==> config.mk <==
export PLATFORM = ihp-sg13g2
export DESIGN_NAME = key_input_pio
export DESIGN_NICKNAME = d
export VERILOG_FILES = /design/src/rtl/key_input_pio.sv
export SDC_FILE = /design/constraint.sdc
export NUM_CORES = 1
export LEC_CHECK = 0
export BUFFER_PORTS_ARGS = -buffer_cell sg13g2_buf_2
export CAP_MARGIN = 10
export CORE_MARGIN = 24
export CORE_UTILIZATION = 55
export DETAILED_ROUTE_END_ITERATION = 12
export HOLD_SLACK_MARGIN = 0.03
export PLACE_DENSITY_LB_ADDON = 0.15
export SYNTH_ARGS = -nofsm -noshare
export SYNTH_HDL_FRONTEND = slang
export SYNTH_SLANG_ARGS = --single-unit
==> constraint.sdc <==
create_clock -name clk_clk -period 3 [get_ports clk_clk]
set_input_delay 0.6 -clock clk_clk [delete_from_list [all_inputs] [get_ports clk_clk]]
set_output_delay 0.6 -clock clk_clk [all_outputs]
set_load 0.1 [all_outputs]
==> src/rtl/key_input_pio.sv <==
// key_input_pio: memory-mapped input port. Synchronises and debounces board
// key/switch lines, latches edges that leave the idle level, and presents
// data / irqmask / edgecapture / raw registers over a 32-bit Avalon-MM slave.
// The level interrupt is high while any captured edge is masked in.
module key_input_pio #(
   parameter int WIDTH           = 4,
   parameter int DEBOUNCE_CYCLES = 50000,
   parameter int IDLE_LEVEL      = 1
) (
   input  logic             clk_clk,
   input  logic             reset_reset,
   input  logic [1:0]       avs_address,
   input  logic             avs_read,
   input  logic             avs_write,
   input  logic [31:0]      avs_writedata,
   output logic [31:0]      avs_readdata,
   input  logic [WIDTH-1:0] keys_export,
   output logic             irq
);

   localparam int                CW       = $clog2(DEBOUNCE_CYCLES + 1);
   localparam logic [WIDTH-1:0]  IDLE_VEC = {WIDTH{(IDLE_LEVEL != 0)}};
   localparam logic [CW-1:0]     CNT_LAST = CW'(DEBOUNCE_CYCLES - 1);

   localparam logic [1:0] ADDR_DATA    = 2'd0;
   localparam logic [1:0] ADDR_IRQMASK = 2'd1;
   localparam logic [1:0] ADDR_EDGECAP = 2'd2;
   localparam logic [1:0] ADDR_RAW     = 2'd3;

   logic [WIDTH-1:0] sync1_reg;
   logic [WIDTH-1:0] sync2_reg;
   logic [WIDTH-1:0] debounced_reg;
   logic [WIDTH-1:0] debounced_next;
   logic [CW-1:0]    count_reg  [WIDTH];
   logic [CW-1:0]    count_next [WIDTH];

   logic [WIDTH-1:0] irqmask_reg;
   logic [WIDTH-1:0] edgecapture_reg;
   logic [WIDTH-1:0] edgecapture_next;
   logic [WIDTH-1:0] edge_set;
   logic [WIDTH-1:0] edge_clr;
   logic [31:0]      readdata_reg;
   logic [31:0]      readdata_next;

   // Only the low WIDTH bits of a write carry register contents.
   logic unused_wdata;
   assign unused_wdata = ^avs_writedata;

   // Per-bit debounce: a bit only changes after DEBOUNCE_CYCLES consecutive
   // samples that disagree with it; any agreeing sample restarts the count.
   // An edge is flagged on the same cycle the debounced bit leaves idle.
   genvar gi;
   generate
      for (gi = 0; gi < WIDTH; gi++) begin : g_bit
         assign count_next[gi] =
            ((sync2_reg[gi] == debounced_reg[gi]) || (count_reg[gi] == CNT_LAST))
               ? '0 : count_reg[gi] + CW'(1);
         assign debounced_next[gi] =
            ((sync2_reg[gi] != debounced_reg[gi]) && (count_reg[gi] == CNT_LAST))
               ? sync2_reg[gi] : debounced_reg[gi];
         assign edge_set[gi] = (debounced_reg[gi] == IDLE_VEC[gi]) &&
                               (debounced_next[gi] != IDLE_VEC[gi]);
      end
   endgenerate

   // Write-1-to-clear on edgecapture; a new edge in the same cycle wins.
   assign edge_clr = (avs_write && (avs_address == ADDR_EDGECAP))
                     ? avs_writedata[WIDTH-1:0] : '0;
   assign edgecapture_next = (edgecapture_reg & ~edge_clr) | edge_set;

   // Read mux over pre-write register values, zero-extended to the bus.
   always_comb begin
      readdata_next = readdata_reg;
      if (avs_read) begin
         unique case (avs_address)
            ADDR_DATA:    readdata_next = 32'(debounced_reg);
            ADDR_IRQMASK: readdata_next = 32'(irqmask_reg);
            ADDR_EDGECAP: readdata_next = 32'(edgecapture_reg);
            ADDR_RAW:     readdata_next = 32'(sync2_reg);
            default:      readdata_next = '0;
         endcase
      end
   end

   // Input synchroniser and debounce state.
   always_ff @(posedge clk_clk or posedge reset_reset) begin
      if (reset_reset) begin
         sync1_reg     <= IDLE_VEC;
         sync2_reg     <= IDLE_VEC;
         debounced_reg <= IDLE_VEC;
         for (int i = 0; i < WIDTH; i++) begin
            count_reg[i] <= '0;
         end
      end else begin
         sync1_reg     <= keys_export;
         sync2_reg     <= sync1_reg;
         debounced_reg <= debounced_next;
         for (int i = 0; i < WIDTH; i++) begin
            count_reg[i] <= count_next[i];
         end
      end
   end

   // Bus-visible registers: irqmask, edgecapture and the registered read data.
   always_ff @(posedge clk_clk or posedge reset_reset) begin
      if (reset_reset) begin
         irqmask_reg     <= '0;
         edgecapture_reg <= '0;
         readdata_reg    <= '0;
      end else begin
         if (avs_write && (avs_address == ADDR_IRQMASK)) begin
            irqmask_reg <= avs_writedata[WIDTH-1:0];
         end
         edgecapture_reg <= edgecapture_next;
         readdata_reg    <= readdata_next;
      end
   end

   assign avs_readdata = readdata_reg;
   assign irq          = |(edgecapture_reg & irqmask_reg);

endmodule

==> results_dict.tcl, run 1 <==
set metrics [dict create \
    outcome "complete, but fails checks" \
    violations "fanout limit" \
    largest_reg_flops 64 \
    postCtsResizedCells 0 \
    synth_comb_area_leader "simple AND/OR/NAND/NOR gates" \
    drv_fanout 1 \
    syn_area_per_cell_um2 17.7 \
    drc_errors 0 \
    grt_antenna_before_repair 0 \
    clock_path_buffers 2 \
    final_area_um2 8580 \
    root_buffer "buf_4" \
    p_leak_nw 396 \
    tap_cells 0 \
    setup_tns_ns 0 \
    crit_slowest_cell "o21ai_1" \
    crit_path_start_kind "flip-flop" \
    synth_flop_cell "dfrbpq_1" \
    slew_headroom 0.809 \
    ioPinCount 75 \
    drive_gt1_frac 0.115 \
    start_util 0.575 \
    peakVddDrop_uv 3050 \
    cp.arrival_ns 1.74 \
    yosysMostFrequentCell "dfrbpq_1" \
    netlist_instances 465 \
    period_share 0.507 \
    worstSetupPathType "flip-flop to flip-flop" \
    port_buffers 18 \
    coreArea_um2 14300 \
    fmax_ghz 0.658 \
    post_drt_wl_per_cell_um 21.9 \
    p_comb_frac 0.072 \
    synth_xor_area_frac 0.111 \
    grt_pass1_wl_um 18200 \
    ant_nets 0 \
    max_stage_delay_ns 0.41 \
    drt-total-wl_um 10900 \
    cts_hold_buf 0 \
    rsz0062_at_grt "no" \
    netlist_top_cells_area "dfrbpq_1, xnor2_1, nor2_1" \
    muxShareOfSynthArea 0.0274 \
    dpl.hpwl_um 8260 \
    hold_viol_final 0 \
    maxSlewViolCount 0 \
    drtIter0Drc 187 \
    yosysWarnings 1 \
    cts.sink_count 88 \
    n_antenna_cell 0 \
    clkPwrFrac 0.278 \
    wl_metal2_um 5780 \
    synthTopCellsByCount "dfrbpq_1, nor2_1, xnor2_1" \
    htree_levels 4 \
    final_core_util 0.600 \
    syn-cell-area_um2 8220 \
    crit_chain "and4_1 -> nand4_1 -> o21ai_1 -> buf_1 -> nor2_2" \
    synth_cell_types 30 \
    power.internal_mw 2.07 \
    instances_no_fill 497 \
    clk_pin_slew_ns 0.03 \
    crit_fanout 8 \
    grt_max_degree 17 \
    grt_pass1_vias 3089 \
    route.vias.total 2925 \
    synthSimpleGateAreaFrac 0.217 \
    viasPerCell 5.89 \
    synth_top_area_cell "dfrbpq_1" \
    powerDensity_nw_per_um2 294 \
    die_x_um 170 \
    synth_seq_cells 88 \
    placed_cells 472 \
    clock_latency_ns 0.33 \
    grt-ovfl-total 0 \
    grtUsageTotal 0.0537 \
    min_path_type "flip-flop to flip-flop" \
    post-cts-setup-buffers 0 \
    numCtsBuffers 17 \
    num_rows 31 \
    end_kind "flip-flop" \
    worst_pin_slew_ns 0.480 \
    swShare 0.181 \
    min_period_ns 1.52 \
    drv_cap 0 \
    post_dp_cell_area_um2 8140 \
    area_growth_syn_to_layout_pct 4.35 \
    finalSetupViolCount 0 \
    die-height_um 170 \
    dieArea_um2 29000 \
    synth_compound_area_frac 0.0278 \
    wl_metal4_um 60 \
    synth-seq-area-share 0.525 \
    p_switching_mw 0.458 \
    nNetsFinal 533 \
    synth_top_area_share 0.525 \
    finClkSkew_ns 0.00447 \
    metal3RoutedLength_um 5030 \
    gp_congestion 0.523 \
    cts_tree "built" \
    p_seq_frac 0.651 \
    first_pass_iters 4 \
    cp.required_ns 3.22 \
]
-- metrics by stage --
stage / total power, mW / worst slack, ns / hold slack (ns)
floorplan: 1.83 / 0.671 / 0.184
global placement: 1.84 / 1.38 / 0.185
detailed placement: 1.84 / 1.38 / 0.184
CTS: 2.54 / 1.45 / 0.191
global route: 2.60 / 1.29 / 0.192
finish: 2.53 / 1.48 / 0.195
-- critical path: cells and delay by family, from the launching register on --
kind | cells | cell delay (ns)
DFF | 1 | 0.25
buffers and inverters | 1 | 0.28
AOI/OAI and AO/OA | 1 | 0.41
and+or+nand+nor | 3 | 0.47
-- layout make-up --
type | instances | area [um2]
fillers | 740 | 5710
flip-flops and latches | 88 | 4310
multi-input cells | 288 | 3150
clock buffers | 17 | 392
repair buffers | 38 | 310
tie cells | 28 | 203
inverters | 30 | 163
clock inverters | 8 | 43.5
-- power groups by stage --
stage	logic [mW]	clock network, mW	registers, mW
CTS	0.180	0.717	1.64
floorplan	0.144	0	1.68
global placement	0.179	0	1.66
finish	0.181	0.701	1.64
global route	0.192	0.764	1.65
detailed placement	0.180	0	1.66
-- cell families (layout without fill, tap and decap cells) --
group | count (synthesis) | after routing
other | 1 | 28
and+or+nand+nor | 193 | 193
AOI/OAI and AO/OA | 24 | 24
xor gates and xnor gates | 63 | 63
muxes | 8 | 8
DFF | 88 | 88
buffers and inverters | 88 | 93
-- cell usage in the layout, fill, tap and decap left out, types with 18 or more instances in the layout --
| cell | n |
|---|---|
| buf_1 | 19 |
| buf_2 | 19 |
| dfrbpq_1 | 88 |
| inv_1 | 38 |
| nand2_1 | 23 |
| nand4_1 | 18 |
| nor2_1 | 50 |
| nor2_2 | 20 |
| nor4_1 | 19 |
| tielo | 28 |
| xnor2_1 | 47 |
-- worst paths after layout --
kind,start,endpoint,slack [ns],cells after the start
setup / recovery,count_reg[32]$_DFF_PP0_,count_reg[39]$_DFF_PP0_,1.48,5
hold / removal,sync1_reg[1]$_DFF_PP1_,sync2_reg[1]$_DFF_PP1_,0.19,0
setup reg to reg,count_reg[32]$_DFF_PP0_,count_reg[39]$_DFF_PP0_,1.48,5
min in group asynchronous,reset_reset,count_reg[54]$_DFF_PP0_,0.57,2
hold reg to reg,sync1_reg[1]$_DFF_PP1_,sync2_reg[1]$_DFF_PP1_,0.19,0
max in group asynchronous,reset_reset,count_reg[37]$_DFF_PP0_,1.74,5
-- per-layer routing --
| metal | global-route usage | vias to the layer above | share of wire |
|---|---|---|---|
| Metal1 | - | 1603 | - |
| Metal2 | 0.130 | 1301 | 0.53 |
| Metal4 | 0 | 0 | 0.0055 |
| Metal3 | 0.0892 | 21 | 0.46 |
| Metal5 | 0 | - | 0 |
Note: power is estimated with default switching activity, not from simulation.
==> run 2: changes to the inputs <==
- ABC_AREA: default -> 1
- clock period: 3 -> 1.5 ns (I/O delays scaled with it)
==> run 2 against run 1 <==
  * Clock power increased by 98%
  * Cell count increased by 17%
  * Global-route usage increased by 0.40 points
  * Wire length increased by 4.4%
  * The flow still finishes with violations (fanout limit)
  * Die area decreased by 7.1%
  * Clock skew increased by 0.0015 ns
  * Sequential power increased by 99%
  * Final area increased by 0.47%
  * Synthesized area decreased by 9.9%
==> results_dict.tcl, run 2 <==
set metrics [dict create \
    cp.arrival_ns 1.66 \
    htree_levels 4 \
    ant_nets 0 \
    grt_pass1_vias 3096 \
    grtUsageTotal 0.0577 \
    grt_max_degree 17 \
    maxSlewViolCount 0 \
    yosysWarnings 1 \
    crit_fanout 4 \
    min_path_type "primary input to flip-flop" \
    peakVddDrop_uv 6370 \
    end_kind "flip-flop" \
    worstSetupPathType "flip-flop to flip-flop" \
    die-height_um 164 \
    dp_slack_ns 0.0583 \
    layout_commonest_cell "dfrbpq_1" \
    start_util 0.565 \
    top_usage_layer "Metal2" \
    final_core_util 0.657 \
    synth_top_area_share 0.582 \
    cts.sink_count 88 \
    synth-seq-area-share 0.582 \
    slew_headroom 0.902 \
    clk_pin_slew_ns 0.03 \
    cp.required_ns 1.72 \
    layout_setup_ws_ns 0.0625 \
    gp_congestion 0.512 \
    grt_use_metal4 0 \
    hold_viol_final 0 \
    drive_gt1_frac 0.149 \
    synth_top_area_cell "dfrbpq_1" \
    setup_tns_ns 0 \
    placed_cells 504 \
    drv_fanout 1 \
    dieArea_um2 26900 \
    clock_latency_ns 0.33 \
    final_cell_mix "dfrbpq_1, nor2_1, buf_1, inv_1, nor3_1" \
    instances_no_fill 583 \
    syn-cell-area_um2 7410 \
    grt-ovfl-total 0 \
    die_x_um 164 \
    powerDensity_nw_per_um2 583 \
    area_growth_syn_to_layout_pct 16.3 \
    post_drt_wl_per_cell_um 19.5 \
    viasPerCell 5.40 \
    synthTopCellsByCount "dfrbpq_1, nor2_1, nor3_1" \
    finClkSkew_ns 0.00593 \
    drv_cap 0 \
    netlist_instances 465 \
    netlist_top_cells_area "dfrbpq_1, nor3_1, nor2_1" \
    outcome "complete, but fails checks" \
    drt-total-wl_um 11400 \
    n_antenna_cell 0 \
    p_leak_nw 325 \
    yosysMostFrequentCell "dfrbpq_1" \
    first_pass_iters 4 \
    synth_flop_cell "dfrbpq_1" \
    cts_tree "built" \
    worst_pin_slew_ns 0.245 \
    coreArea_um2 13100 \
    grt_antenna_before_repair 0 \
    finalSetupViolCount 0 \
    drtIter0Drc 154 \
    route.vias.total 3149 \
    violations "fanout limit" \
    rsz0062_at_grt "yes" \
    crit_path_start_kind "flip-flop" \
    min_period_ns 1.44 \
    syn_area_per_cell_um2 15.9 \
    nNetsFinal 619 \
    dpl.hpwl_um 8250 \
    use_metal2 0.140 \
    period_share 0.958 \
    root_buffer "buf_4" \
    synth_cell_types 27 \
    ioPinCount 75 \
    clock_path_buffers 2 \
    grt.metal3_usage 0.0959 \
    port_buffers 18 \
    fmax_ghz 0.696 \
    grt_pass1_wl_um 17900 \
    numCtsBuffers 17 \
    tap_cells 0 \
    cts_hold_buf 0 \
    fill_cells 653 \
    drc_errors 0 \
    largest_reg_flops 64 \
    num_rows 30 \
    synth_seq_cells 88 \
]
==> run 2: cell count changes after synthesis, sizes merged, moves of 16 or more <==
cell | previous run | this run
buf | 58 | 32
inv | 30 | 64
nand2 | 23 | 54
nor3 | 12 | 71
nor4 | 20 | 4
xnor2 | 47 | 3
==> run 2: stage by stage <==
stage / power [mW] / hold slack [ns] / cell area, um2
after floorplan: 3.60 / 0.184 / 7610
final: 5.03 / 0.0726 / 8620
after detailed placement: 3.66 / 0.184 / 7750
after global placement: 3.65 / 0.185 / 7750
after CTS: 5.06 / 0.0585 / 8190
after global routing: 5.18 / 0.0378 / 8620
==> run 2: area by class of cell <==
class | instances | area [um2] | area share
inverters | 64 | 350 | 0.0406
flip-flops and latches | 88 | 4320 | 0.501
repair buffers | 98 | 773 | 0.0897
clock buffers | 17 | 392 | 0.0455
multi-input cells | 280 | 2530 | 0.294
clock inverters | 8 | 43.5 | 0.00505
tie cells | 28 | 203 | 0.0236
==> run 2: final timing paths <==
check	start	to	slack (ns)	depth (start not counted)
min	keys_export[1]	sync1_reg[1]$_DFF_PP1_	0.07	2
max	count_reg[0]$_DFF_PP0_	count_reg[15]$_DFF_PP0_	0.06	14
max reg2reg	count_reg[0]$_DFF_PP0_	count_reg[15]$_DFF_PP0_	0.06	14
min in group asynchronous	reset_reset	count_reg[32]$_DFF_PP0_	0.22	2
max in group asynchronous	reset_reset	debounced_reg[1]$_DFF_PP1_	0.86	4
min reg2reg	sync1_reg[0]$_DFF_PP1_	sync2_reg[0]$_DFF_PP1_	0.19	0
==> run 2: layer usage <==
metal / vias up / wire length [um]
Metal5: - / 0
Metal4: 0 / 233
Metal3: 37 / 4960
Metal2: 1371 / 6160
Metal1: 1741 / -
==> run 2: power breakdown <==
group	switching, mW	internal [mW]
Sequential	0.0289	3.25
Combinational	0.294	0.0637
Clock	0.574	0.819
==> run 2: logic make-up (layout without fill, tap and decap cells) <==
| kind of cell | count (synthesis) | in the layout | synth area share |
|---|---|---|---|
| flip-flops | 88 | 88 | 0.582 |
| XOR/XNOR | 4 | 4 | 0.00784 |
| AND/OR/NAND/NOR | 251 | 251 | 0.297 |
| other | 1 | 28 | 0.000980 |
| AO/OA/AOI/OAI | 24 | 24 | 0.0313 |
| multiplexers | 1 | 1 | 0.00245 |
| buffers and inverters | 96 | 187 | 0.0784 |
==> run 2: repair_timing <==
item / in CTS / in global routing
setup buffers: 0 / 55
endpoints found under the setup margin: 0 / 10
resized for setup: 0 / 12
==> run 2: worst max-delay path, stage by stage (launching register included) <==
cell      delay [ns]
dfrbpq_2        0.20
nand2_2         0.06
nor2b_2         0.08
nand2_2         0.06
nor2b_2         0.06
nand2_2         0.06
nor2b_2         0.08
nand2_2         0.07
nor2_2          0.10
nand3_1         0.14
nor3_2          0.15
buf_2           0.12
nand3_1         0.07
nand2_1         0.04
nor2_1          0.03
==> run 3: changes to the inputs <==
==> constraint.sdc (replaced) <==
create_clock -name clk_clk -period 1.5 [get_ports clk_clk]
set_input_delay 0.075 -clock clk_clk [delete_from_list [all_inputs] [get_ports clk_clk]]
set_output_delay 0.075 -clock clk_clk [all_outputs]
set_load 0.1 [all_outputs]
==> run 3 against run 2 <==
  * The flow still finishes with violations (fanout limit)
  * Combinational power up 4%
  * Largest power group unchanged
  * Clock-buffer cell count is the same
  * Sequential cell count unchanged
  * Non-clock buffer count shrank 7
  * Hold slack got worse by 0.017 ns
  * Critical endpoint unchanged
  * Clock power is essentially flat
  * Wire length shrank 0.67%
==> results_dict.tcl, run 3 (same netlist as run 2, synthesis figures left out) <==
set metrics [dict create \
    power.internal_mw 4.14 \
    crit_path_start_kind "flip-flop" \
    p_total_mw 5.05 \
    min_path_type "primary input to flip-flop" \
    drt-total-wl_um 11300 \
    post_dp_cell_area_um2 7740 \
    clk_pin_slew_ns 0.03 \
    die_x_um 164 \
    end_kind "flip-flop" \
    hold_path_startpoint "avs_write" \
    drtIter0Drc 109 \
    worst_pin_slew_ns 0.231 \
    p_leak_nw 322 \
    final_cell_mix "dfrbpq_1, nor2_1, inv_1, nor3_1, buf_1" \
    layout_commonest_cell "dfrbpq_1" \
    numCtsBuffers 17 \
    nNetsFinal 612 \
    root_buffer "buf_4" \
    ioPinCount 75 \
    p_switching_mw 0.904 \
    cp.required_ns 1.72 \
    maxSlewViolCount 0 \
    final_area_um2 8630 \
    route.vias.total 3094 \
    grt_antenna_before_repair 0 \
    hold_viol_final 0 \
    port_buffers 18 \
    dpl.hpwl_um 8210 \
    num_rows 30 \
    drc_errors 0 \
    coreArea_um2 13100 \
    drive_gt1_frac 0.142 \
    period_share 0.979 \
    worstSetupPathType "flip-flop to flip-flop" \
    wl_metal2_um 6260 \
    min_to "irqmask_reg[1]$_DFFE_PP0P_" \
    grtUsageTotal 0.0584 \
    area_growth_syn_to_layout_pct 16.5 \
    seq_area_um2 4320 \
    outcome "complete, but fails checks" \
    grt_pass1_wl_um 18400 \
    multi_input_area_um2 2520 \
    cp.arrival_ns 1.69 \
    start_util 0.565 \
    crit_fanout 4 \
    cts.sink_count 88 \
    fill_cells 659 \
    top_layer "Metal4" \
    violations "fanout limit" \
    grt_max_degree 17 \
    metal3RoutedLength_um 4920 \
    post_drt_wl_per_cell_um 19.6 \
    p_seq_frac 0.649 \
    die-height_um 164 \
    rsz0062_at_grt "yes" \
    slew_headroom 0.908 \
    n_antenna_cell 0 \
    r2r_start "count_reg[0]$_DFF_PP0_" \
    finalSetupViolCount 0 \
    peakVddDrop_uv 6650 \
    drv_fanout 1 \
    worstRegToRegCells 14 \
    wl_metal4_um 91 \
    finClkSkew_ns 0.00294 \
    min_period_ns 1.47 \
    cts_tree "built" \
    clkPwrFrac 0.277 \
    clock_path_buffers 2 \
    layout_setup_ws_ns 0.0309 \
    powerDensity_nw_per_um2 585 \
    largest_reg_flops 64 \
    swShare 0.179 \
    grt_pass1_vias 3180 \
    htree_levels 4 \
    viasPerCell 5.37 \
    dieArea_um2 26900 \
    fmax_ghz 0.681 \
    tap_cells 0 \
    ant_nets 0 \
    gp_congestion 0.512 \
    fin_hold_ws_ns 0.0553 \
    clock_latency_ns 0.33 \
    dp_slack_ns 0.0616 \
    timing.rr.end "count_reg[15]$_DFF_PP0_" \
    whs_path_depth 3 \
    ff2ff_setup_slack_ns 0.03 \
    first_pass_iters 4 \
    p_comb_frac 0.074 \
    grt-ovfl-total 0 \
    drv_cap 0 \
]
[run 3: cell count changes in the layout (fill, tap and decap cells not counted), sizes merged]
cell | before | now
dlygate4sd3 | 0 | 11
buf | 115 | 97
[run 3: metrics by stage]
step / TNS [ns] / instances / utilization
2_1_floorplan: 0 / 492 / -
3_3_place_gp: 0 / 504 / 0.590
3_5_place_dp: 0 / 504 / 0.590
4_1_cts: 0 / 540 / 0.637
5_1_grt: -0.268 / 576 / 0.658
6_report: 0 / 576 / 0.658
[run 3: worst max path at each step]
stage | from | end | slack [ns] | cells past startpoint
finish | count_reg[0]$_DFF_PP0_ | count_reg[15]$_DFF_PP0_ | 0.03 | 14
global route | count_reg[0]$_DFF_PP0_ | count_reg[15]$_DFF_PP0_ | -0.11 | 14
CTS | count_reg[48]$_DFF_PP0_ | count_reg[63]$_DFF_PP0_ | 0.04 | 13
detailed placement | count_reg[48]$_DFF_PP0_ | count_reg[63]$_DFF_PP0_ | 0.06 | 13
global placement | count_reg[0]$_DFF_PP0_ | count_reg[15]$_DFF_PP0_ | 0.10 | 14
floorplan | count_reg[32]$_DFF_PP0_ | count_reg[47]$_DFF_PP0_ | 0.18 | 9
[run 3: layout make-up]
| class | count | share of cell area |
|---|---|---|
| sequential | 88 | 0.500 |
| multi-input combinational | 280 | 0.292 |
| timing repair buffer | 91 | 0.0937 |
| clock buffer | 17 | 0.0454 |
| inverter | 64 | 0.0406 |
| tie | 28 | 0.0235 |
| clock inverter | 8 | 0.00504 |
[run 3: timing repair]
item / 4_1_cts / 5_1_grt
setup buffers: 0 / 36
resized for setup: 0 / 8
endpoints found under the setup margin: 0 / 9
hold buffers: 11 / 0
hold endpoints to repair: 14 / 0
[run 3: worst max-delay path, cell delays in order, from the launching register on]
cell      delay (ns)
dfrbpq_2        0.19
nand2_2         0.05
nor2b_2         0.08
nand2_2         0.07
nor2b_2         0.08
nand2_2         0.06
nor2b_2         0.08
nand2_2         0.07
nor2_2          0.09
nand3_1         0.12
nor3_2          0.16
buf_2           0.12
nand3_1         0.10
nand2_1         0.06
nor2_1          0.03
[run 3: power by group through the flow]
stage | clock [mW] | combinational [mW] | sequential (mW)
6_report | 1.40 | 0.374 | 3.27
5_1_grt | 1.51 | 0.401 | 3.28
4_1_cts | 1.43 | 0.372 | 3.27
3_5_place_dp | 0 | 0.354 | 3.30
3_3_place_gp | 0 | 0.350 | 3.30
2_1_floorplan | 0 | 0.250 | 3.35
[run 3: routing by layer]
layer   GRT usage  vias to the layer above
Metal1          -                     1727
Metal2      0.140                     1349
Metal3     0.0984                       18
Metal4          0                        0
Metal5          0                        -
